Note: the PDK is modified. The flow below ran on ASAP7 with modified .lib files, in which the cells' delays, pin capacitances and power were randomly rescaled. The results are therefore not those of the original ASAP7. The other PDK files (.lef, .gds, wire RC) are unchanged.

$ cat src/rtl/dds_lut_reader.sv
// dds_lut_reader
//   DDS read stage. Steps a phase accumulator and turns its top ADDR_W bits
//   plus a phase offset into read addresses on port B of the waveform RAM.
//   The looked-up samples leave on a valid/ready stream.
//   Reads are issued only while the skid FIFO has room for every read still
//   in flight, so a downstream stall never drops or duplicates a sample.
//
// Ports
//   clk, rst_n           clock, asynchronous active-low reset
//   start / stop         one-cycle pulses; stop wins when both are high
//   fword, pword         tuning word and phase offset (in LUT entries)
//   fword_upd            capture fword/pword into shadow; applied on next wrap
//   ram_web/ram_dinb     port B write side, tied off
//   ram_addrb/ram_doutb  port B read address (registered) / read data
//   sample, sample_valid, sample_ready   output stream
//   busy                 high outside IDLE
//   wrap                 one-cycle pulse on accumulator carry-out
module dds_lut_reader #(
  parameter int DATA_WIDTH  = 8,
  parameter int DATA_DEPTH  = 256,
  parameter int PHASE_WIDTH = 32,
  parameter int RAM_LATENCY = 1,
  localparam int ADDR_W     = $clog2(DATA_DEPTH)
) (
  input  logic                   clk,
  input  logic                   rst_n,
  input  logic                   start,
  input  logic                   stop,
  input  logic [PHASE_WIDTH-1:0] fword,
  input  logic [ADDR_W-1:0]      pword,
  input  logic                   fword_upd,
  output logic                   ram_web,
  output logic [ADDR_W-1:0]      ram_addrb,
  output logic [DATA_WIDTH-1:0]  ram_dinb,
  input  logic [DATA_WIDTH-1:0]  ram_doutb,
  output logic [DATA_WIDTH-1:0]  sample,
  output logic                   sample_valid,
  input  logic                   sample_ready,
  output logic                   busy,
  output logic                   wrap
);

  localparam int FIFO_DEPTH = RAM_LATENCY + 2;
  localparam int PTR_W      = (FIFO_DEPTH > 1) ? $clog2(FIFO_DEPTH) : 1;
  localparam int CNT_W      = $clog2(FIFO_DEPTH + 1);

  typedef enum logic [1:0] {IDLE, RUN, DRAIN} state_t;

  state_t                  state;
  logic [PHASE_WIDTH-1:0]  acc, fw_act, fw_sh, acc_sum;
  logic [ADDR_W-1:0]       pw_act, pw_sh;
  logic                    pend, carry;

  // vld_pipe[0] rides with ram_addrb; vld_pipe[RAM_LATENCY] lines up with ram_doutb
  logic [RAM_LATENCY:0]    vld_pipe;
  logic [DATA_WIDTH-1:0]   fifo_mem [FIFO_DEPTH];
  logic [PTR_W-1:0]        wr_ptr, rd_ptr;
  logic [CNT_W-1:0]        fifo_cnt;

  logic exit_vld, out_free, from_fifo, pop, push, start_go, credit, issue;
  int   occ;

  function automatic logic [PTR_W-1:0] ptr_inc(input logic [PTR_W-1:0] p);
    return (p == PTR_W'(FIFO_DEPTH - 1)) ? '0 : p + 1'b1;
  endfunction

  assign ram_web  = 1'b0;
  assign ram_dinb = '0;
  assign busy     = (state != IDLE);

  assign {carry, acc_sum} = {1'b0, acc} + {1'b0, fw_act};

  assign exit_vld  = vld_pipe[RAM_LATENCY];
  assign out_free  = !sample_valid || sample_ready;
  assign from_fifo = (fifo_cnt != '0);
  // Output register takes the FIFO head, or the arriving read directly when
  // the FIFO is empty (keeps first-sample latency at RAM_LATENCY+1).
  assign pop       = out_free && (from_fifo || exit_vld);
  assign push      = exit_vld && !(pop && !from_fifo);

  // Every in-flight read must have a FIFO slot waiting for it.
  assign occ       = $countones(vld_pipe) + int'(fifo_cnt);
  assign credit    = (occ - int'(pop)) < FIFO_DEPTH;

  assign start_go  = (state == IDLE) && start && !stop;
  // At start the pipeline is empty, so the first read always has credit.
  assign issue     = start_go || ((state == RUN) && !stop && credit);

  always_ff @(posedge clk or negedge rst_n) begin
    if (!rst_n) begin
      state     <= IDLE;
      acc       <= '0;
      fw_act    <= '0;
      pw_act    <= '0;
      fw_sh     <= '0;
      pw_sh     <= '0;
      pend      <= 1'b0;
      ram_addrb <= '0;
      wrap      <= 1'b0;
    end else begin
      wrap <= 1'b0;
      case (state)
        IDLE: if (start_go) begin
          // acc restarts at 0: first address is pword, next acc is fword
          acc       <= fword;
          fw_act    <= fword;
          pw_act    <= pword;
          pend      <= 1'b0;
          ram_addrb <= pword;
          state     <= RUN;
        end
        RUN: begin
          if (fword_upd) begin
            fw_sh <= fword;
            pw_sh <= pword;
            pend  <= 1'b1;
          end
          if (issue) begin
            ram_addrb <= acc[PHASE_WIDTH-1 -: ADDR_W] + pw_act;
            acc       <= acc_sum;
            if (carry) begin
              wrap <= 1'b1;
              // retune lands on the wrap; an update arriving this same edge stays pending
              if (pend) begin
                fw_act <= fw_sh;
                pw_act <= pw_sh;
                pend   <= fword_upd;
              end
            end
          end
          if (stop) state <= DRAIN;
        end
        DRAIN: if (vld_pipe == '0 && fifo_cnt == '0) state <= IDLE;
        default: state <= IDLE;
      endcase
    end
  end

  always_ff @(posedge clk or negedge rst_n) begin
    if (!rst_n) begin
      vld_pipe     <= '0;
      wr_ptr       <= '0;
      rd_ptr       <= '0;
      fifo_cnt     <= '0;
      sample       <= '0;
      sample_valid <= 1'b0;
    end else begin
      vld_pipe <= {vld_pipe[RAM_LATENCY-1:0], issue};
      if (push) wr_ptr <= ptr_inc(wr_ptr);
      if (pop && from_fifo) rd_ptr <= ptr_inc(rd_ptr);
      fifo_cnt <= fifo_cnt + CNT_W'(push) - CNT_W'(pop && from_fifo);
      if (pop) begin
        sample       <= from_fifo ? fifo_mem[rd_ptr] : ram_doutb;
        sample_valid <= 1'b1;
      end else if (sample_ready) begin
        sample_valid <= 1'b0;
      end
    end
  end

  // Storage needs no reset: pointers and count define what is valid.
  always_ff @(posedge clk) begin
    if (push) fifo_mem[wr_ptr] <= ram_doutb;
  end

endmodule

$ cat config.mk
export PLATFORM = asap7
export DESIGN_NAME = dds_lut_reader
export DESIGN_NICKNAME = d
export VERILOG_FILES = /design/src/rtl/dds_lut_reader.sv
export SDC_FILE = /design/constraint.sdc
export NUM_CORES = 1
export LEC_CHECK = 0
export BUFFER_PORTS_ARGS = -buffer_cell BUFx2_ASAP7_75t_R
export CORE_UTILIZATION = 56
export CORNER = TC
export CTS_CLUSTER_SIZE = 30
export DETAILED_ROUTE_END_ITERATION = 6
export PLACE_DENSITY = 0.76
export SLEW_MARGIN = 20
export SYNTH_ARGS = -nofsm -noshare
export SYNTH_HDL_FRONTEND = slang
export SYNTH_SLANG_ARGS = --single-unit
export TC_NLDM_LIB_FILES = /design/modified/asap7sc7p5t_AO_RVT_TT_nldm_211120.lib /design/modified/asap7sc7p5t_INVBUF_RVT_TT_nldm_220122.lib /design/modified/asap7sc7p5t_OA_RVT_TT_nldm_211120.lib /design/modified/asap7sc7p5t_SIMPLE_RVT_TT_nldm_211120.lib /design/modified/asap7sc7p5t_SEQ_RVT_TT_nldm_220123.lib
$ cat constraint.sdc
# times in ps, capacitances in fF
create_clock -name clk -period 660 [get_ports clk]
set_clock_uncertainty 15 [all_clocks]
set_input_delay 132 -clock clk [delete_from_list [all_inputs] [get_ports clk]]
set_output_delay 132 -clock clk [all_outputs]
set_load 5 [all_outputs]
$ cat asap7_excerpts/config.mk
# Some lines of asap7/config.mk
# A value set with ?= is a default, which the design's own settings replace.
export DONT_USE_CELLS          = *x1p*_ASAP7* *xp*_ASAP7*
export DONT_USE_CELLS          += SDF* ICG*
export IO_PLACER_H             ?= M4
export IO_PLACER_V             ?= M5
export MIN_ROUTING_LAYER       ?= M2
export MIN_CLK_ROUTING_LAYER   ?= M4
export MAX_ROUTING_LAYER       ?= M7
$ cat asap7_excerpts/tech.lef
# Some lines of asap7/lef/asap7_tech_1x_201209.lef
LAYER M2
  TYPE ROUTING ;
  DIRECTION HORIZONTAL ;
  WIDTH 0.018 ;
  PITCH 0.045 0.036 ;
END M2
LAYER M3
  TYPE ROUTING ;
  DIRECTION VERTICAL ;
  PITCH 0.036 ;
  WIDTH 0.018 ;
END M3
LAYER M4
  TYPE ROUTING ;
  DIRECTION HORIZONTAL ;
  PITCH 0.048 ;
  WIDTH 0.024 ;
END M4
LAYER M5
  TYPE ROUTING ;
  DIRECTION VERTICAL ;
  PITCH 0.048 ;
  WIDTH 0.024 ;
END M5
LAYER M6
  TYPE ROUTING ;
  DIRECTION HORIZONTAL ;
  PITCH 0.064 ;
  WIDTH 0.032 ;
END M6
LAYER M7
  TYPE ROUTING ;
  DIRECTION VERTICAL ;
  PITCH 0.064 ;
  WIDTH 0.032 ;
  TYPE ROUTING ;
  DIRECTION VERTICAL ;
END M7
# Some lines of asap7/lef/asap7sc7p5t_28_R_1x_220121a.lef
SITE asap7sc7p5t
  CLASS CORE ;
  SIZE 0.054 BY 0.270 ;
END asap7sc7p5t
$ cat asap7_excerpts/setRC.tcl
# Some lines of asap7/setRC.tcl
# kohm/um and fF/um, for estimates until the routed wires are extracted.
set_layer_rc -layer M2 -resistance 4.62311E-02 -capacitance 1.84542E-01
set_layer_rc -layer M3 -resistance 3.63251E-02 -capacitance 1.53955E-01
set_layer_rc -layer M4 -resistance 2.03083E-02 -capacitance 1.89434E-01
set_layer_rc -layer M5 -resistance 1.93005E-02 -capacitance 1.71593E-01
set_layer_rc -layer M6 -resistance 1.18619E-02 -capacitance 1.76146E-01
set_layer_rc -layer M7 -resistance 1.25311E-02 -capacitance 1.47030E-01
set_wire_rc -signal -resistance 3.23151E-02 -capacitance 1.73323E-01
set_wire_rc -clock -resistance 5.13971E-02 -capacitance 1.44549E-01
$ cat asap7_excerpts/modified/cells.lib
/* modified .lib (not the original values) */
/* Excerpt of the modified library that the flow read. Cells: for some kinds of gate, the type with
   the most instances after synthesis of run 1. Some cells of the worst setup path after synthesis
   of run 1 are included. Delay tables are given for some arcs of that path, cut to the rows and
   columns near its slews and loads. Of an arc's conditions, only those that set its delay on the
   path are kept. The other tables are samples, cut to their first index points. Units and nominal
   conditions, the same in each file, are given once. Everything else is left out. */
/* /design/modified/asap7sc7p5t_AO_RVT_TT_nldm_211120.lib (modified) */
library (asap7sc7p5t_AO_RVT_TT_nldm_211120) {
  delay_model : table_lookup;
  capacitive_load_unit (1,ff);
  leakage_power_unit : "1pW";
  time_unit : "1ps";
  voltage_unit : "1V";
  input_threshold_pct_fall : 50;
  input_threshold_pct_rise : 50;
  nom_voltage : 0.7;
  output_threshold_pct_fall : 50;
  output_threshold_pct_rise : 50;
  slew_lower_threshold_pct_fall : 10;
  slew_lower_threshold_pct_rise : 10;
  slew_upper_threshold_pct_fall : 90;
  slew_upper_threshold_pct_rise : 90;
  lu_table_template (delay_template_7x7_x1) {
    variable_1 : input_net_transition;
    variable_2 : total_output_net_capacitance;
  }
  power_lut_template (power_template_7x7_x1) {
    variable_1 : input_transition_time;
    variable_2 : total_output_net_capacitance;
  }
  cell (AO21x1_ASAP7_75t_R) {
    area : 0.08748;
    leakage_power () {
      value : 80.0798;
    }
    pin (Y) {
      direction : output;
      function : "(A1 * A2) + (B)";
      max_capacitance : 46.08;
      internal_power () {
        related_pin : "B";
        when : "(!A1 * !A2)";
        rise_power (power_template_7x7_x1) {
          index_1 ("5, 10");
          index_2 ("0.72, 1.44");
          values ( \
            "0.102083, 0.106177", \
            "0.0978811, 0.101744" \
          );
        }
      }
    }
    pin (A1) {
      direction : input;
      capacitance : 0.66167;
    }
    pin (A2) {
      direction : input;
      capacitance : 0.678324;
    }
    pin (B) {
      direction : input;
      capacitance : 0.679177;
    }
  }
  cell (AOI21x1_ASAP7_75t_R) {
    area : 0.11664;
    pin (Y) {
      direction : output;
      function : "(!A1 * !B) + (!A2 * !B)";
      max_capacitance : 23.04;
      timing () {
        related_pin : "B";
        timing_sense : negative_unate;
        timing_type : combinational;
        when : "(A1 * !A2)";
        cell_rise (delay_template_7x7_x1) {
          index_1 ("5, 10, 20");
          index_2 ("0.36, 0.72");
          values ( \
            "8.44991, 9.86506", \
            "9.89251, 11.2839", \
            "12.554, 14.2854" \
          );
        }
      }
    }
    pin (A1) {
      direction : input;
      capacitance : 1.3239;
    }
    pin (A2) {
      direction : input;
      capacitance : 1.14631;
    }
    pin (B) {
      direction : input;
      capacitance : 1.3499;
    }
  }
}
/* /design/modified/asap7sc7p5t_INVBUF_RVT_TT_nldm_220122.lib (modified) */
library (asap7sc7p5t_INVBUF_RVT_TT_nldm_211120) {
  lu_table_template (delay_template_7x7_x1) {
    variable_1 : input_net_transition;
    variable_2 : total_output_net_capacitance;
  }
  cell (BUFx2_ASAP7_75t_R) {
    area : 0.0729;
    leakage_power () {
      value : 83.2199;
    }
    pin (Y) {
      direction : output;
      function : "A";
      max_capacitance : 92.16;
      timing () {
        related_pin : "A";
        timing_sense : positive_unate;
        timing_type : combinational;
        cell_fall (delay_template_7x7_x1) {
          index_1 ("20, 40, 80");
          index_2 ("2.88, 5.76, 11.52");
          values ( \
            "43.4469, 51.8651, 67.7098", \
            "54.143, 62.7032, 78.4459", \
            "68.9224, 77.9233, 93.8359" \
          );
        }
      }
    }
    pin (A) {
      direction : input;
      capacitance : 0.603735;
    }
  }
  cell (INVx1_ASAP7_75t_R) {
    area : 0.04374;
    leakage_power () {
      value : 48.0893;
    }
    pin (Y) {
      direction : output;
      function : "!A";
      max_capacitance : 46.08;
      timing () {
        related_pin : "A";
        timing_sense : negative_unate;
        timing_type : combinational;
        cell_rise (delay_template_7x7_x1) {
          index_1 ("10, 20, 40");
          index_2 ("1.44, 2.88, 5.76");
          values ( \
            "16.9592, 25.2768, 41.9575", \
            "22.2922, 30.9003, 47.388", \
            "30.22, 41.2247, 58.3444" \
          );
        }
      }
    }
    pin (A) {
      direction : input;
      capacitance : 0.712917;
    }
  }
}
/* /design/modified/asap7sc7p5t_OA_RVT_TT_nldm_211120.lib (modified) */
library (asap7sc7p5t_OA_RVT_TT_nldm_211120) {
  lu_table_template (delay_template_7x7_x1) {
    variable_1 : input_net_transition;
    variable_2 : total_output_net_capacitance;
  }
  cell (OA211x2_ASAP7_75t_R) {
    area : 0.11664;
    pin (Y) {
      direction : output;
      function : "(A1 * B * C) + (A2 * B * C)";
      max_capacitance : 92.16;
      timing () {
        related_pin : "A2";
        timing_sense : positive_unate;
        timing_type : combinational;
        cell_fall (delay_template_7x7_x1) {
          index_1 ("10, 20");
          index_2 ("1.44, 2.88");
          values ( \
            "42.0954, 47.1624", \
            "45.8157, 50.8771" \
          );
        }
      }
    }
    pin (A1) {
      direction : input;
      capacitance : 0.654043;
    }
    pin (A2) {
      direction : input;
      capacitance : 0.692657;
    }
    pin (B) {
      direction : input;
      capacitance : 0.527708;
    }
    pin (C) {
      direction : input;
      capacitance : 0.541968;
    }
  }
  cell (OA21x2_ASAP7_75t_R) {
    area : 0.10206;
    leakage_power () {
      value : 80.0199;
    }
    pin (Y) {
      direction : output;
      function : "(A1 * B) + (A2 * B)";
      max_capacitance : 92.16;
    }
    pin (A1) {
      direction : input;
      capacitance : 0.743277;
    }
    pin (A2) {
      direction : input;
      capacitance : 0.783754;
    }
    pin (B) {
      direction : input;
      capacitance : 0.767356;
    }
  }
}
/* /design/modified/asap7sc7p5t_SIMPLE_RVT_TT_nldm_211120.lib (modified) */
library (asap7sc7p5t_SIMPLE_RVT_TT_nldm_211120) {
  lu_table_template (delay_template_7x7_x1) {
    variable_1 : input_net_transition;
    variable_2 : total_output_net_capacitance;
  }
  power_lut_template (power_template_7x7_x1) {
    variable_1 : input_transition_time;
    variable_2 : total_output_net_capacitance;
  }
  cell (AND3x1_ASAP7_75t_R) {
    area : 0.08748;
    leakage_power () {
      value : 72.5472;
    }
    pin (Y) {
      direction : output;
      function : "(A * B * C)";
      max_capacitance : 46.08;
      timing () {
        related_pin : "A";
        timing_sense : positive_unate;
        timing_type : combinational;
        cell_rise (delay_template_7x7_x1) {
          index_1 ("5, 10, 20");
          index_2 ("0.72, 1.44");
          values ( \
            "20.1509, 23.6308", \
            "21.3431, 24.8664", \
            "23.9799, 27.4019" \
          );
        }
      }
    }
    pin (A) {
      direction : input;
      capacitance : 0.695911;
    }
    pin (B) {
      direction : input;
      capacitance : 0.652558;
    }
    pin (C) {
      direction : input;
      capacitance : 0.651702;
    }
  }
  cell (FAx1_ASAP7_75t_R) {
    area : 0.20412;
    pin (CON) {
      direction : output;
      function : "(!A * !B) + (!A * !CI) + (!B * !CI)";
      max_capacitance : 46.08;
      timing () {
        related_pin : "CI";
        timing_sense : negative_unate;
        timing_type : combinational;
        when : "(A * !B)";
        cell_fall (delay_template_7x7_x1) {
          index_1 ("20, 40");
          index_2 ("0.72, 1.44, 2.88");
          values ( \
            "18.3187, 22.5031, 30.7394", \
            "23.7084, 28.7885, 37.0189" \
          );
        }
      }
    }
    pin (SN) {
      direction : output;
      function : "(A * B * !CI) + (A * !B * CI) + (!A * B * CI) + (!A * !B * !CI)";
      max_capacitance : 46.08;
    }
    pin (A) {
      direction : input;
      capacitance : 1.91831;
    }
    pin (B) {
      direction : input;
      capacitance : 2.09655;
    }
    pin (CI) {
      direction : input;
      capacitance : 1.56918;
    }
  }
  cell (MAJx2_ASAP7_75t_R) {
    area : 0.13122;
    leakage_power () {
      value : 88.4885;
    }
    pin (Y) {
      direction : output;
      function : "(A * B) + (A * C) + (B * C)";
      max_capacitance : 92.16;
    }
    pin (A) {
      direction : input;
      capacitance : 0.627499;
    }
    pin (B) {
      direction : input;
      capacitance : 1.1841;
    }
    pin (C) {
      direction : input;
      capacitance : 1.00696;
    }
  }
  cell (NAND2x1_ASAP7_75t_R) {
    area : 0.08748;
    leakage_power () {
      value : 51.0919;
    }
    pin (Y) {
      direction : output;
      function : "(!A) + (!B)";
      max_capacitance : 46.08;
      timing () {
        related_pin : "A";
        timing_sense : negative_unate;
        timing_type : combinational;
        cell_rise (delay_template_7x7_x1) {
          index_1 ("5, 10, 20");
          index_2 ("0.72, 1.44, 2.88");
          values ( \
            "16.9147, 21.7463, 31.1702", \
            "19.7108, 24.701, 34.0934", \
            "25.6736, 30.5698, 40.0786" \
          );
        }
      }
      internal_power () {
        related_pin : "B";
        rise_power (power_template_7x7_x1) {
          index_1 ("5, 10, 20");
          index_2 ("0.72, 1.44, 2.88");
          values ( \
            "0.155116, 0.161286, 0.166284", \
            "0.149014, 0.153848, 0.15944", \
            "0.142977, 0.146655, 0.152227" \
          );
        }
      }
    }
    pin (A) {
      direction : input;
      capacitance : 1.19812;
    }
    pin (B) {
      direction : input;
      capacitance : 1.1983;
    }
  }
  cell (NOR2x1_ASAP7_75t_R) {
    area : 0.08748;
    leakage_power () {
      value : 44.3139;
    }
    pin (Y) {
      direction : output;
      function : "(!A * !B)";
      max_capacitance : 46.08;
      timing () {
        related_pin : "A";
        timing_sense : negative_unate;
        timing_type : combinational;
        cell_rise (delay_template_7x7_x1) {
          index_1 ("5, 10");
          index_2 ("0.72, 1.44");
          values ( \
            "12.3449, 16.0767", \
            "14.3448, 18.1061" \
          );
        }
      }
    }
    pin (A) {
      direction : input;
      capacitance : 1.17159;
    }
    pin (B) {
      direction : input;
      capacitance : 1.1901;
    }
  }
  cell (OR2x2_ASAP7_75t_R) {
    area : 0.08748;
    pin (Y) {
      direction : output;
      function : "(A) + (B)";
      max_capacitance : 92.16;
      timing () {
        related_pin : "A";
        timing_sense : positive_unate;
        timing_type : combinational;
        cell_fall (delay_template_7x7_x1) {
          index_1 ("40, 80");
          index_2 ("1.44, 2.88, 5.76");
          values ( \
            "50.1095, 55.5331, 64.5589", \
            "60.8023, 66.5465, 75.8379" \
          );
        }
      }
    }
    pin (A) {
      direction : input;
      capacitance : 0.653665;
    }
    pin (B) {
      direction : input;
      capacitance : 0.671786;
    }
  }
  cell (OR4x1_ASAP7_75t_R) {
    area : 0.10206;
    leakage_power () {
      value : 55.0727;
    }
    pin (Y) {
      direction : output;
      function : "(A) + (B) + (C) + (D)";
      max_capacitance : 46.08;
    }
    pin (A) {
      direction : input;
      capacitance : 0.769066;
    }
    pin (B) {
      direction : input;
      capacitance : 0.711893;
    }
    pin (C) {
      direction : input;
      capacitance : 0.706632;
    }
    pin (D) {
      direction : input;
      capacitance : 0.731729;
    }
  }
  cell (TIEHIx1_ASAP7_75t_R) {
    area : 0.04374;
    leakage_power () {
      value : 0.47349;
    }
    pin (H) {
      direction : output;
      function : "1";
    }
  }
  cell (XNOR2x2_ASAP7_75t_R) {
    area : 0.16038;
    leakage_power () {
      value : 132.461;
    }
    pin (Y) {
      direction : output;
      function : "(A * B) + (!A * !B)";
      max_capacitance : 92.16;
      timing () {
        related_pin : "B";
        timing_sense : negative_unate;
        timing_type : combinational;
        when : "!A";
        cell_fall (delay_template_7x7_x1) {
          index_1 ("10, 20");
          index_2 ("1.44, 2.88");
          values ( \
            "48.7899, 53.75", \
            "52.3863, 57.3797" \
          );
        }
      }
    }
    pin (A) {
      direction : input;
      capacitance : 1.21582;
    }
    pin (B) {
      direction : input;
      capacitance : 1.17544;
    }
  }
}
/* /design/modified/asap7sc7p5t_SEQ_RVT_TT_nldm_220123.lib (modified) */
library (asap7sc7p5t_SEQ_RVT_TT_nldm_220123) {
  lu_table_template (delay_template_7x7) {
    variable_1 : input_net_transition;
    variable_2 : total_output_net_capacitance;
  }
  power_lut_template (passive_power_template_7x1) {
    variable_1 : input_transition_time;
  }
  cell (DFFASRHQNx1_ASAP7_75t_R) {
    area : 0.37908;
    leakage_power () {
      value : 132.735;
    }
    pin (QN) {
      direction : output;
      function : "IQN";
      max_capacitance : 46.08;
      timing () {
        related_pin : "CLK";
        timing_sense : non_unate;
        timing_type : rising_edge;
        cell_fall (delay_template_7x7) {
          index_1 ("5, 10");
          index_2 ("0.72, 1.44");
          values ( \
            "55.4553, 61.621", \
            "57.2695, 63.4494" \
          );
        }
      }
    }
    pin (CLK) {
      direction : input;
      capacitance : 0.560108;
      internal_power () {
        when : "(!D * !RESETN * !SETN * !QN)";
        rise_power (passive_power_template_7x1) {
          index_1 ("5, 10");
          values ( \
            "0.312406, 0.309006" \
          );
        }
      }
    }
    pin (D) {
      direction : input;
      capacitance : 0.679632;
    }
    pin (RESETN) {
      direction : input;
      capacitance : 0.895146;
    }
    pin (SETN) {
      direction : input;
      capacitance : 1.30613;
    }
    ff (IQN,IQNN) {
      clear : "!SETN";
      clocked_on : "CLK";
      next_state : "!D";
      preset : "!RESETN";
    }
  }
}
# results with the modified .lib
== Word level (Yosys, flattened, before mapping) ==
Memory sizes are Yosys's and may differ from the RTL's.
Index checks and enable logic that the tools add are counted.

* Register bits: 141
* Memory bits (writable): 24
* Output and inout bits: 28
* Logic and storage cells: 98
* Memories kept: 1

{| class="wikitable"
|+ Memories
! memory !! depth !! bits a word !! rd ports !! clocked after Yosys merged registers in !! write ports !! RTL line !! source
|-
| fifo_mem || 3 || 8 || 1 || 0 || 1 || 56 || <nowiki>logic [DATA_WIDTH-1:0] fifo_mem [FIFO_DEPTH];</nowiki>
|}

* Add/sub/neg operators: 9
* Magnitude comparators: 1
* Equal/unequal tests: 10
* Mux-type cells: 34
* Reductions and logical operators: 28

{| class="wikitable"
|+ Operators with widths
! operator !! number
|-
| 2-to-1 mux 32 bit || 5
|-
| case mux 32 bit (2 select lines) || 2
|-
| 2-to-1 mux 8 bit || 6
|-
| adder 32 x 32 -> 33 bit || 1
|-
| case mux 8 bit (2 select lines) || 2
|-
| 2-to-1 mux 1 bit || 12
|-
| inequality test 2 bit, second input constant || 6
|-
| 2-to-1 mux 2 bit || 5
|-
| logical AND 1 bit || 9
|-
| adder 8 bit || 1
|-
| nonzero test 2 bit || 4
|-
| == test 2 bit, second input constant || 3
|-
| zero test 2 bit || 3
|-
| case mux 2 bit (3 select lines) || 1
|-
| AND reduction 3 bit || 2
|-
| AND reduction 5 bit || 1
|-
| adder 2 x 1 -> 2 bit, second input constant || 2
|-
| zero test 1 bit || 4
|-
| less-than comparator 4 x 3 -> 1 bit, second input constant || 1
|-
| AND reduction 2 bit || 2
|-
| subtractor 3 x 1 -> 4 bit || 1
|-
| adder 2 x 2 -> 3 bit || 1
|-
| logical OR 1 bit || 3
|-
| adder 1 x 1 -> 2 bit || 1
|-
| other kinds (4) || 4
|}

== Longest topological paths before layout ==
Gate-level depths: netlist of run 1.

* Word-level depth: 9
* Depth in mapped cells: 15
* Depth with buffers taken out: 14

== Least setup slack after synthesis of run 1 ==
OpenSTA, ideal clock, no wires.

* Path type: reg-to-reg
* Start point: register acc[24]
* End point: register ram_addrb[7]
* Library setup time: 30.0 ps
* Arrival: 549.8 ps
* Required time: 615.0 ps
* Setup slack: 65.2 ps
* Cell stages (with the launch flop): 16
* Path buffers: 1
* Clock period less this slack: 594.8 ps
* Cell sequence: DFFASRHQNx1 BUFx2 OR2x2 MAJx2 MAJx2 INVx1 FAx1 INVx1 FAx1 INVx1 FAx1 FAx1 XNOR2x2 XNOR2x2 OA211x2 AOI21x1

* Cells in the longest elaborated chain, start to end: 3

{| class="wikitable"
|+ RTL lines
! what !! RTL line !! source
|-
| start, declared || 50 || <nowiki>logic [PHASE_WIDTH-1:0] acc, fw_act, fw_sh, acc_sum;</nowiki>
|-
| start signal, assigned || 105 || <nowiki>acc <= fword;</nowiki>
|-
| start signal, assigned || 120 || <nowiki>acc <= acc_sum;</nowiki>
|-
| adder 8 bit || 119 || <nowiki>ram_addrb <= acc[PHASE_WIDTH-1 -: ADDR_W] + pw_act;</nowiki>
|-
| 2-to-1 mux 8 bit || 118 || <nowiki>if (issue) begin</nowiki>
|-
| case mux 8 bit (2 select lines) || 102 || <nowiki>case (state)</nowiki>
|-
| end signal, assigned || 109 || <nowiki>ram_addrb <= pword;</nowiki>
|-
| end signal, assigned || 119 ||
|-
| end, declared || 33 || <nowiki>output logic [ADDR_W-1:0] ram_addrb,</nowiki>
|}

No other way between the ends. The select of a mux whose other input is x is not followed.
A chain may end at the register's enable or synchronous reset.

== Worst setup path after layout of run 1 ==
* Start point: register fw_act[1]
* End point: register pw_act[3]

* Cells in the longest elaborated chain, start to end: 3

{| class="wikitable"
|+ RTL lines
! what !! RTL line !! source
|-
| start, declared || 50 ||
|-
| start signal, assigned || 106 || <nowiki>fw_act <= fword;</nowiki>
|-
| start signal, assigned || 125 || <nowiki>fw_act <= fw_sh;</nowiki>
|-
| adder 32 x 32 -> 33 bit || 71 || <nowiki>assign {carry, acc_sum} = {1'b0, acc} + {1'b0, fw_act};</nowiki>
|-
| inequality test 2 bit (no line) || -- ||
|-
| AND reduction 5 bit (no line) || -- ||
|-
| end signal, assigned || 107 || <nowiki>pw_act <= pword;</nowiki>
|-
| end signal, assigned || 126 || <nowiki>pw_act <= pw_sh;</nowiki>
|-
| end, declared || 51 || <nowiki>logic [ADDR_W-1:0] pw_act, pw_sh;</nowiki>
|}

No other way between the ends.

== The excerpt's cells in the synthesized netlist of run 1 ==
{| class="wikitable"
|+ Cells by type
! cell type !! number !! area (µm²)
|-
| INVx1 || 156 || 6.823
|-
| DFFASRHQNx1 || 141 || 53.450
|-
| NAND2x1 || 135 || 11.810
|-
| AO21x1 || 120 || 10.498
|-
| NOR2x1 || 115 || 10.060
|-
| BUFx2 || 112 || 8.165
|-
| AND3x1 || 67 || 5.861
|-
| OA21x2 || 62 || 6.328
|-
| OR4x1 || 52 || 5.307
|-
| XNOR2x2 || 37 || 5.934
|-
| OA211x2 || 31 || 3.616
|-
| OR2x2 || 31 || 2.712
|-
| AOI21x1 || 18 || 2.100
|-
| MAJx2 || 14 || 1.837
|-
| FAx1 || 6 || 1.225
|-
| TIEHIx1 || 1 || 0.044
|-
| other types (39) || 414 || 58.422
|-
| total || 1,512 || 194.191
|}

== Slew, load and delay along the worst setup path after synthesis of run 1 ==
OpenSTA, ideal clock, no wires.

* Path type: reg-to-reg
* Launch clock arrival: 0.0 ps

{| class="wikitable"
|+ Arcs
! cell type !! pins !! edges !! slew at the input (ps) !! output load (fF) !! arc delay (ps)
|-
| DFFASRHQNx1 || CLK->QN || rise->fall || 0.0 || 0.60 || 52.6
|-
| BUFx2 || A->Y || fall->fall || 21.4 || 8.48 || 60.1
|-
| OR2x2 || A->Y || fall->fall || 52.8 || 2.58 || 57.9
|-
| MAJx2 || C->Y || fall->fall || 25.0 || 1.01 || 30.9
|-
| MAJx2 || C->Y || fall->fall || 11.5 || 0.71 || 26.5
|-
| INVx1 || A->Y || fall->rise || 10.1 || 1.57 || 17.7
|-
| FAx1 || CI->CON || rise->fall || 24.2 || 0.71 || 19.4
|-
| INVx1 || A->Y || fall->rise || 28.7 || 1.57 || 26.6
|-
| FAx1 || CI->CON || rise->fall || 31.0 || 0.71 || 21.2
|-
| INVx1 || A->Y || fall->rise || 30.1 || 1.57 || 27.2
|-
| FAx1 || CI->CON || rise->fall || 31.6 || 1.57 || 26.9
|-
| FAx1 || CI->CON || fall->rise || 37.3 || 1.18 || 31.5
|-
| XNOR2x2 || B->Y || rise->rise || 44.9 || 1.18 || 45.6
|-
| XNOR2x2 || B->Y || rise->fall || 16.7 || 0.69 || 48.6
|-
| OA211x2 || A2->Y || fall->fall || 13.2 || 1.35 || 43.0
|-
| AOI21x1 || B->Y || fall->rise || 19.8 || 0.68 || 14.0
|}

* Arrival: 549.8 ps
* Required time: 615.0 ps
* Setup slack: 65.2 ps

# results with the modified .lib
==> flow_metrics.py, run 1 <==
metrics = {
    "grt": {
        "grt_max_degree": 85,
        "grt_pass1_vias": 13030,
        "grt_pass1_wl_um": 6387,
        "grt_usage": 0.1134,
        "grt_overflow": 0,
    },
    "die": {
        "ios": 82,
        "dieArea_sq_um": 425.2,
        "fp.coreArea_sq_um": 341.1,
        "dieHeight_um": 20.62,
        "row_count": 68,
        "initial_utilization": 0.5694,
        "die_w_um": 20.62,
    },
    "detailed_routing": {
        "postRouteWirelength_um": 3990,
        "vias": 14350,
        "drt-wirelength-per-cell_um": 2.146,
        "vias_per_cell": 7.717,
        "drt_first_pass_iters": 4,
        "drc": 0,
        "ant_nets": 0,
        "initialDrtViolationCount": 326,
    },
    "pwr": {
        "peakVddDrop_uv": 4026,
        "power.leakage_nw": 89.18,
        "power_density_nw_per_um2": 12060,
    },
    "sta": {
        "tns_ps": 0,
        "rsz0062_at_grt": "no",
        "setup_viol": 0,
        "finalHoldViolCount": 0,
        "worst_slew_pin_slew_ps": 243.0,
        "post-route-period-util": 0.9713,
        "fmaxAchievable_mhz": 1560,
        "finalCriticalPeriod_ps": 641.1,
        "maxSlewHeadroom": 0.2408,
        "slew_viol_final": 0,
    },
    "cells_and_area": {
        "nNetsFinal": 1770,
        "nFillCells": 1815,
        "layout_common_cells": "INVx1 (156), DFFASRHQNx1 (141), TIEHIx1 (141), NAND2x1 (135), BUFx2 (121)",
        "drive_gt1_frac": 0.3047,
        "final_common_cell": "INVx1",
        "final_area_sq_um": 213.6,
        "area_growth_syn_to_layout_pct": 10.00,
        "insertedDiodeCount": 0,
    },
    "synth": {
        "synth_seq_cells": 165,
        "synth.top_cell.area_share": 0.2752,
        "ys_top_cells_by_area": "DFFASRHQNx1 (28%), NAND2x1 (6.1%), AO21x1 (5.4%)",
        "syn_inst": 1512,
        "yosysUniqueCellTypes": 55,
        "syn_area_per_cell_sq_um": 0.1284,
        "synth_area_leader_cell": "DFFASRHQNx1",
        "syn_area_sq_um": 194.2,
        "synth_async_sr_flop_share": 0.8545,
        "yosysWarnings": 1,
        "yosysSeqAreaShare": 0.3113,
        "synth_ff_type": "DFFASRHQNx1",
    },
    "cts": {
        "cts_tree": "built",
        "cts_root_buffer": "BUFx4",
        "cts.reportedPaths.clkPinSlew_ps": 36,
        "cts_made_buffers": 17,
        "clock_path_buffers": 2,
        "cts.htree.levels": 4,
        "cts_resized": 0,
        "cts.sinks": 165,
        "clk_latency_ps": 163,
    },
    "critical_path": {
        "crit_slowest_cell": "DFFASRHQNx1",
        "path_class": "reg2reg",
        "crit_cells": 11,
        "required_ps": 786,
        "rrSetupSlack_ps": 19,
        "path_buf_inv": 2,
        "worstPathCellList": "INVx1 > FAx1 > MAJx3 > OA211x2 > OR3x1 > OA21x2 > OAI21x1 > AO33x2 > BUFx3 > OR4x1 > AND3x2",
        "worst_setup_path_end_kind": "flip-flop",
        "cp_top_family": "compound AO/OA/AOI/OAI gates",
        "cp_max_fo": 14,
        "worstPathArrival_ps": 767,
        "crit_path_start_kind": "flip-flop",
        "slowest_delay_ps": 82,
        "rr_worst_depth": 11,
    },
    "run": {
        "maxCapViolCount": 0,
    },
    "status": {
        "status": "finished clean",
    },
    "placement": {
        "hpwl_um": 2737,
        "placed_area_sq_um": 202.6,
        "routabilityCongestion": 0.5697,
        "port_buffers": 72,
    },
    "worst_hold_path": {
        "worstHoldPathType": "in2async",
    },
}
cells in the mapped netlist (2+ instances only):
| cell | count |
|---|---|
| DFFASRHQNx1 | 141 |
| BUFx4f | 4 |
| AOI22x1 | 13 |
| OA31x2 | 8 |
| OA221x2 | 2 |
| OAI21x1 | 59 |
| OR4x2 | 4 |
| AO211x2 | 8 |
| AO221x1 | 7 |
| BUFx2 | 112 |
| BUFx6f | 11 |
| NAND2x1 | 135 |
| OA21x2 | 62 |
| AOI221x1 | 41 |
| XNOR2x2 | 37 |
| OAI22x1 | 8 |
| XOR2x2 | 19 |
| MAJx2 | 14 |
| OR2x4 | 3 |
| AOI21x1 | 18 |
| OA22x2 | 8 |
| AND4x2 | 2 |
| BUFx12f | 5 |
| OR4x1 | 52 |
| OR3x1 | 52 |
| NAND3x1 | 2 |
| NOR3x1 | 2 |
| FAx1 | 6 |
| AO32x1 | 2 |
| AND3x2 | 39 |
| AO22x1 | 6 |
| AO21x1 | 120 |
| XNOR2x1 | 3 |
| AND2x2 | 42 |
| AND3x1 | 67 |
| INVx1 | 156 |
| AND5x1 | 5 |
| OA211x2 | 31 |
| AND4x1 | 13 |
| NOR2x1 | 115 |
| AO31x2 | 4 |
| MAJx3 | 2 |
| OR2x2 | 31 |
| DFFHQNx1 | 24 |
| BUFx3 | 7 |
report_power, final:
part / leakage (nW) / internal (mW) / switching, mW / total (mW)
combinational: 69.8 / 0.653 / 0.819 / 1.47
sequential: 13.4 / 0.562 / 0.210 / 0.771
clock: 5.94 / 0.159 / 0.175 / 0.334
total: 89.2 / 1.37 / 1.20 / 2.58
worst paths after layout:
check | start | end
hold reg to reg | ram_addrb[7] | ram_addrb[7]
hold / removal | rst_n | ram_addrb[1]
setup reg to reg | fw_act[1] | pw_act[3]
min in group clk | fword[22] | fw_sh[22]
setup / recovery | fw_act[1] | pw_act[3]
max in group asynchronous | rst_n | fw_act[10]
registers in the layout, summed over array words and instances, names as in the netlist:
signal and flops:
pend 1, fw_act 32, pw_act 8, fifo_cnt 2
wr_ptr 2, wrap 1, pw_sh 8, state 2
rd_ptr 2, fifo_mem 24, vld_pipe 2, ram_addrb 8
sample_valid 1, sample 8, acc 32, fw_sh 32
cell families (layout without fill, tap and decap cells):
| kind of cell | after synthesis | count (layout) | synth area share |
|---|---|---|---|
| DFF | 165 | 165 | 0.3113 |
| adders and majority gates | 22 | 22 | 0.01727 |
| and+or+nand+nor | 567 | 567 | 0.2677 |
| other | 2 | 150 | 0.0004505 |
| xor gates and xnor gates | 59 | 59 | 0.04895 |
| AOI/OAI and AO/OA | 400 | 400 | 0.2553 |
| buffers and inverters | 297 | 360 | 0.09903 |
worst reg2reg max path, stage by stage, from the launching register on:
cell	delay [ps]
DFFASRHQNx1	82
INVx1	43
FAx1	39
MAJx3	42
OA211x2	48
OR3x1	58
OA21x2	49
OAI21x1	32
AO33x2	53
BUFx3	74
OR4x1	58
AND3x2	27
stage by stage:
step / setup slack [ps] / power [mW] / instances / hold WS (ps) / utilization
final: 18.91 / 2.577 / 1859 / 7.301 / 0.6263
after floorplan: 65.15 / 2.103 / 1660 / 46.02 / -
after global placement: 39.33 / 2.214 / 1771 / 47.51 / 0.5942
after CTS: 18.63 / 2.568 / 1853 / 5.901 / 0.6248
after global routing: 7.829 / 2.660 / 1859 / 0.06181 / 0.6263
after detailed placement: 31.00 / 2.231 / 1771 / 48.11 / 0.5942
repair_timing:
item,4_1_cts,5_1_grt
endpoints found under the setup margin,0,2
setup buffers,0,3
hold buffers,50,0
endpoints found under the hold margin,119,0
area by class of cell:
type	instances	area (sq um)	share of cell area
clock inverters	15	3.426	0.01604
repair buffers	171	14.45	0.06764
well taps	136	3.966	0.01857
clock buffers	17	3.368	0.01577
multi-input cells	1048	114.4	0.5357
flip-flops and latches	165	60.45	0.2830
inverters	157	6.969	0.03263
tie cells	150	6.561	0.03071
metal layers:
| metal | part of all wire | routed length [um] | track usage |
|---|---|---|---|
| M3 | 0.52 | 2058 | 0.2398 |
| M4 | 0.10 | 409 | 0.02832 |
| M6 | 0 | 0 | 0 |
| M5 | 0.016 | 62 | 0.02024 |
| M7 | 0 | 0 | 0 |
| M2 | 0.37 | 1459 | 0.2620 |
Note: power is estimated with default switching activity, not from simulation.
==> run 2: changes to the inputs <==
--- a/config.mk
+++ b/config.mk
@@ -10,7 +10,7 @@
 export CORNER = TC
 export CTS_CLUSTER_SIZE = 30
 export DETAILED_ROUTE_END_ITERATION = 6
-export PLACE_DENSITY = 0.76
+export PLACE_DENSITY_LB_ADDON = 0.1
 export SLEW_MARGIN = 20
 export SYNTH_ARGS = -nofsm -noshare
 export SYNTH_HDL_FRONTEND = slang
# results with the modified .lib
==> run 2 against run 1 <==
Fmax decreased by 0.21%; cell area decreased by 0.36%; combinational power about the same; global-route usage about the same.
==> flow_metrics.py, run 2 (synthesis gave the netlist of run 1 again) <==
metrics = {
    "sta": {
        "fmaxAchievable_mhz": 1557,
        "setup_viol": 0,
        "finalHoldViolCount": 0,
        "rsz0062_at_grt": "no",
        "finalCriticalPeriod_ps": 642.4,
        "maxSlewHeadroom": 0.1487,
        "worst_slew_pin_slew_ps": 272.4,
        "tns_ps": 0,
        "slew_viol_final": 0,
        "post-route-period-util": 0.9734,
    },
    "cells_and_area": {
        "drive_gt1_frac": 0.3055,
        "multi_input_area_sq_um": 114.4,
        "seqCellArea_sq_um": 60.45,
        "reg_top3": "acc (32), fw_act (32), fw_sh (32)",
        "insertedDiodeCount": 0,
        "area_growth_syn_to_layout_pct": 9.610,
        "fin_cells": 1861,
        "nNetsFinal": 1772,
        "final_common_cell": "INVx1",
        "nFillCells": 1867,
        "layout_common_cells": "INVx1 (156), DFFASRHQNx1 (141), TIEHIx1 (141), NAND2x1 (135), BUFx2 (123)",
    },
    "worst_hold_path": {
        "min_to": "state[1]",
        "worstHoldPathType": "in2reg",
        "hold_path_startpoint": "stop",
        "hold-path-cell-count": 3,
    },
    "critical_path": {
        "crit_path_start_kind": "flip-flop",
        "rrSetupSlack_ps": 18,
        "r2r-end": "fw_act[9]",
        "r2r_start": "fw_act[1]",
        "required_ps": 783,
        "path_class": "reg2reg",
        "worst_setup_path_end_kind": "flip-flop",
        "cp_max_fo": 16,
        "rr_worst_depth": 11,
        "crit_start": "fw_act[1]",
        "worstPathArrival_ps": 765,
    },
    "cts": {
        "cts_tree": "built",
        "clock_path_buffers": 2,
        "clk_latency_ps": 162,
        "cts.sinks": 165,
        "cts.reportedPaths.clkPinSlew_ps": 32,
        "cts_setup_buffers": 0,
        "cts_root_buffer": "BUFx4",
        "cts_made_buffers": 17,
        "cts.htree.levels": 4,
    },
    "pwr": {
        "clockPowerShare": 0.118,
        "internal_power_mw": 1.374,
        "switchingPower_mw": 1.177,
        "power_frac_comb": 0.581,
        "p_sw_frac": 0.4614,
        "power_density_nw_per_um2": 11980,
        "power.leakage_nw": 88.37,
        "peakVddDrop_uv": 3326,
        "seq_power_share": 0.302,
    },
    "grt": {
        "grt_pass1_vias": 13050,
        "grt_overflow": 0,
        "grt_max_degree": 85,
        "grt_pass1_wl_um": 6423,
        "grt_usage": 0.1139,
    },
    "status": {
        "status": "finished clean",
    },
    "placement": {
        "routabilityCongestion": 0.5603,
        "hpwl_um": 2819,
        "dp_cells": 1778,
        "port_buffers": 72,
    },
    "detailed_routing": {
        "drt-wirelength-per-cell_um": 2.152,
        "drt_first_pass_iters": 4,
        "drc": 0,
        "initialDrtViolationCount": 336,
        "postRouteWirelength_um": 4004,
        "vias": 14280,
        "ant_nets": 0,
        "vias_per_cell": 7.671,
    },
    "die": {
        "die_w_um": 20.62,
        "dieHeight_um": 20.62,
        "initial_utilization": 0.5694,
        "ios": 82,
        "fp.coreArea_sq_um": 341.1,
        "row_count": 68,
        "dieArea_sq_um": 425.2,
    },
    "run": {
        "maxCapViolCount": 0,
    },
}
[run 2: layer usage]
layer  GRT usage  wire length (um)  share of wire
M2        0.2639              1509           0.38
M3        0.2436              2081           0.52
M4       0.02106               343          0.086
M5       0.02346                69          0.017
M6             0                 0              0
M7             0                 0              0
[run 2: what timing repair did]
action                                  4_1_cts  5_1_grt
hold endpoints to repair                    101       15
hold buffers                                 48        2
gates resized for setup                       0        1
endpoints found under the setup margin        0        1
[run 2: worst max path at each step]
| stage | end | slack, ps | cells after the start |
|---|---|---|---|
| after floorplan | ram_addrb[7] | 65 | 15 |
| final | fw_act[9] | 18 | 11 |
| after detailed placement | fw_act[2] | 33 | 11 |
| after global placement | fw_act[8] | 41 | 11 |
| after CTS | fw_act[8] | 22 | 11 |
| after global routing | fw_act[9] | 0.8 | 11 |
[run 2: worst max-delay path, cell delays in order, from the launching register on]
cell         delay (ps)
DFFASRHQNx1          81
INVx1                43
FAx1                 38
MAJx3                41
OA211x2              47
OR3x1                58
OA21x2               50
OAI21x1              32
AO33x2               51
BUFx3                75
OR4x1                53
AND3x2               28
[run 2: area by class of cell]
cell class,instances,area share
well taps,136,0.01863
clock inverters,13,0.008699
multi-input cells,1048,0.5376
flip-flops and latches,165,0.2840
tie cells,150,0.03082
repair buffers,173,0.07103
clock buffers,19,0.01651
inverters,157,0.03274
[run 2: metrics by stage]
| step | total power, mW | worst slack (ps) | area, sq um | hold slack (ps) | util |
|---|---|---|---|---|---|
| 4_1_cts | 2.548 | 21.79 | 212.2 | 1.517 | 0.6223 |
| 3_3_place_gp | 2.234 | 40.95 | 203.4 | 47.71 | 0.5963 |
| 5_1_grt | 2.636 | 0.8410 | 212.9 | 2.901 | 0.6241 |
| 2_1_floorplan | 2.103 | 65.15 | 200.7 | 46.02 | - |
| 6_report | 2.551 | 17.55 | 212.9 | 12.42 | 0.6241 |
| 3_5_place_dp | 2.246 | 32.73 | 203.4 | 47.94 | 0.5963 |
[run 2: power by group through the flow]
| stage | Clock (mW) | Sequential [mW] | Combinational [mW] |
|---|---|---|---|
| floorplan | 0 | 0.696 | 1.41 |
| global placement | 0 | 0.780 | 1.45 |
| detailed placement | 0 | 0.781 | 1.46 |
| CTS | 0.304 | 0.769 | 1.48 |
| global route | 0.312 | 0.782 | 1.54 |
| finish | 0.300 | 0.769 | 1.48 |
==> run 3: changes to the inputs <==
==> constraint.sdc (replaced) <==
# times in ps, capacitances in fF
create_clock -name clk -period 520 [get_ports clk]
set_clock_uncertainty 15 [all_clocks]
set_input_delay 104 -clock clk [delete_from_list [all_inputs] [get_ports clk]]
set_output_delay 104 -clock clk [all_outputs]
set_load 5 [all_outputs]
# results with the modified .lib
==> run 3 against run 2 <==
Sequential power rose by 21%; sequential share of layout area fell by 2.6 points; combinational power rose by 51%; die area did not move; critical path depth fell by 2; power rose by 42%; utilization rose by 6.2 points; via count rose by 9.0%; fmax rose by 12%; first-iteration DRC count fell by 2.7%; the run now ends with setup timing unresolved; register-to-register slack got worse by 73 ps; cell area rose by 9.9%.
==> flow_metrics.py, run 3 (synthesis gave the netlist of run 1 again) <==
metrics = {
    "status": {
        "status": "finished with violations",
        "violations": "setup timing",
    },
    "grt": {
        "grt_max_degree": 58,
        "grt_overflow": 0,
        "grt_pass1_wl_um": 7007,
        "grt_usage": 0.1253,
        "grt_pass1_vias": 14270,
    },
    "placement": {
        "placed_area_sq_um": 215.6,
        "routabilityCongestion": 0.5831,
        "port_buffers": 72,
        "hpwl_um": 3034,
    },
    "detailed_routing": {
        "vias_per_cell": 7.485,
        "ant_nets": 0,
        "wl_m2_um": 1613,
        "vias": 15550,
        "m4_length_um": 410,
        "drt-wirelength-per-cell_um": 2.132,
        "initialDrtViolationCount": 327,
        "drc": 0,
        "postRouteWirelength_um": 4430,
        "wl_m3_um": 2325,
        "drt_first_pass_iters": 4,
    },
    "cts": {
        "clock_path_buffers": 2,
        "cts_tree": "built",
        "cts.reportedPaths.clkPinSlew_ps": 33,
        "cts_made_buffers": 17,
        "clk_latency_ps": 164,
        "cts.sinks": 165,
        "cts_root_buffer": "BUFx4",
        "cts.htree.levels": 4,
    },
    "sta": {
        "rsz0062_at_grt": "yes",
        "fmaxAchievable_mhz": 1737,
        "post-route-period-util": 1.107,
        "slew_viol_final": 0,
        "hold_ws_ps": 11.58,
        "tns_ps": -2364,
        "maxSlewHeadroom": 0.2526,
        "finalHoldViolCount": 0,
        "fin_ws_ps": -55.79,
        "worst_slew_pin_slew_ps": 239.2,
        "finalCriticalPeriod_ps": 575.8,
        "setup_viol": 61,
    },
    "critical_path": {
        "required_ps": 646,
        "worstPathArrival_ps": 702,
        "worst_setup_path_end_kind": "flip-flop",
        "path_class": "reg2reg",
        "r2r-end": "pw_act[4]",
        "r2r_start": "acc[8]",
        "crit_path_start_kind": "flip-flop",
        "endpoint": "pw_act[4]",
        "crit_start": "acc[8]",
        "rrSetupSlack_ps": -56,
        "cp_max_fo": 16,
        "rr_worst_depth": 9,
    },
    "cells_and_area": {
        "nNetsFinal": 1989,
        "final_area_sq_um": 233.9,
        "drive_gt1_frac": 0.3872,
        "final_common_cell": "BUFx2",
        "insertedDiodeCount": 0,
        "layout_common_cells": "BUFx2 (180), BUFx3 (177), INVx1 (154), DFFASRHQNx1 (141), TIEHIx1 (141)",
        "area_growth_syn_to_layout_pct": 20.43,
        "final_util": 0.6857,
        "reg_top3": "acc (32), fw_act (32), fw_sh (32)",
        "nFillCells": 1799,
    },
    "pwr": {
        "power_frac_comb": 0.621,
        "seq_power_share": 0.257,
        "p_sw_frac": 0.4360,
        "peakVddDrop_uv": 5465,
        "power.leakage_nw": 108.1,
        "internal_power_mw": 2.040,
        "clockPowerShare": 0.123,
        "power_density_nw_per_um2": 15470,
        "switchingPower_mw": 1.577,
    },
    "run": {
        "maxCapViolCount": 0,
    },
    "die": {
        "die_w_um": 20.62,
        "initial_utilization": 0.5694,
        "row_count": 68,
        "ios": 82,
        "dieArea_sq_um": 425.2,
        "fp.coreArea_sq_um": 341.1,
        "dieHeight_um": 20.62,
    },
    "worst_hold_path": {
        "worstHoldPathType": "in2reg",
        "hold-path-cell-count": 3,
    },
}
## run 3: how the worst min path moves through the flow
stage | to | start | slack, ps
after global routing | sample[4] | ram_doutb[4] | 4
after global placement | ram_addrb[5] | ram_addrb[5] | 47
after detailed placement | ram_addrb[4] | ram_addrb[4] | 48
after floorplan | ram_addrb[3] | ram_addrb[3] | 46
final | pend | fword_upd | 12
after CTS | acc[9] | fword[9] | 0.4
## run 3: per-layer routing
layer,track usage,vias to the layer above
M3,0.2720,914
M2,0.2866,8707
M5,0.02289,2
M7,0,-
M4,0.02523,75
M1,-,5856
M6,0,0
## run 3: timing repair
item                                    CTS  global route
setup buffers                             9             7
endpoints found under the setup margin   65            71
gates cloned                              4             1
gates resized for setup                  19            12
hold endpoints to repair                158             4
pin swaps                                25            15
hold buffers                            106             3
## run 3: layout make-up
class                   count  area [sq um]  area share
inverters                 157         6.998     0.02993
multi-input cells        1049         114.8      0.4908
well taps                 136         3.966     0.01696
tie cells                 150         6.561     0.02805
clock buffers              21         4.418     0.01889
flip-flops and latches    165         60.45      0.2585
clock inverters            11         2.420     0.01035
repair buffers            389         34.26      0.1465
## run 3: through the flow
stage               setup slack [ps]  power (mW)  std cells
finish                        -55.79       3.617       2078
global route                  -63.40       3.726       2078
CTS                           -58.65       3.581       2067
detailed placement            -59.03       3.095       1916
global placement              -53.82       3.075       1916
floorplan                     -56.89       2.678       1660
## run 3: critical path: stages, from the launching register on
cell and delay, ps:
DFFASRHQNx1 88, XNOR2x1 58, OR4x1 79, OR3x1 59
OA21x2 41, OAI21x1 30, AO33x2 59, BUFx12f 53
OR4x1 35, AND3x2 27
## run 3: power by group through the flow
stage | clock network, mW | registers, mW | logic [mW]
4_1_cts | 0.446 | 0.928 | 2.21
6_report | 0.444 | 0.928 | 2.24
5_1_grt | 0.457 | 0.941 | 2.33
3_3_place_gp | 0 | 0.941 | 2.13
2_1_floorplan | 0 | 0.884 | 1.79
3_5_place_dp | 0 | 0.944 | 2.15
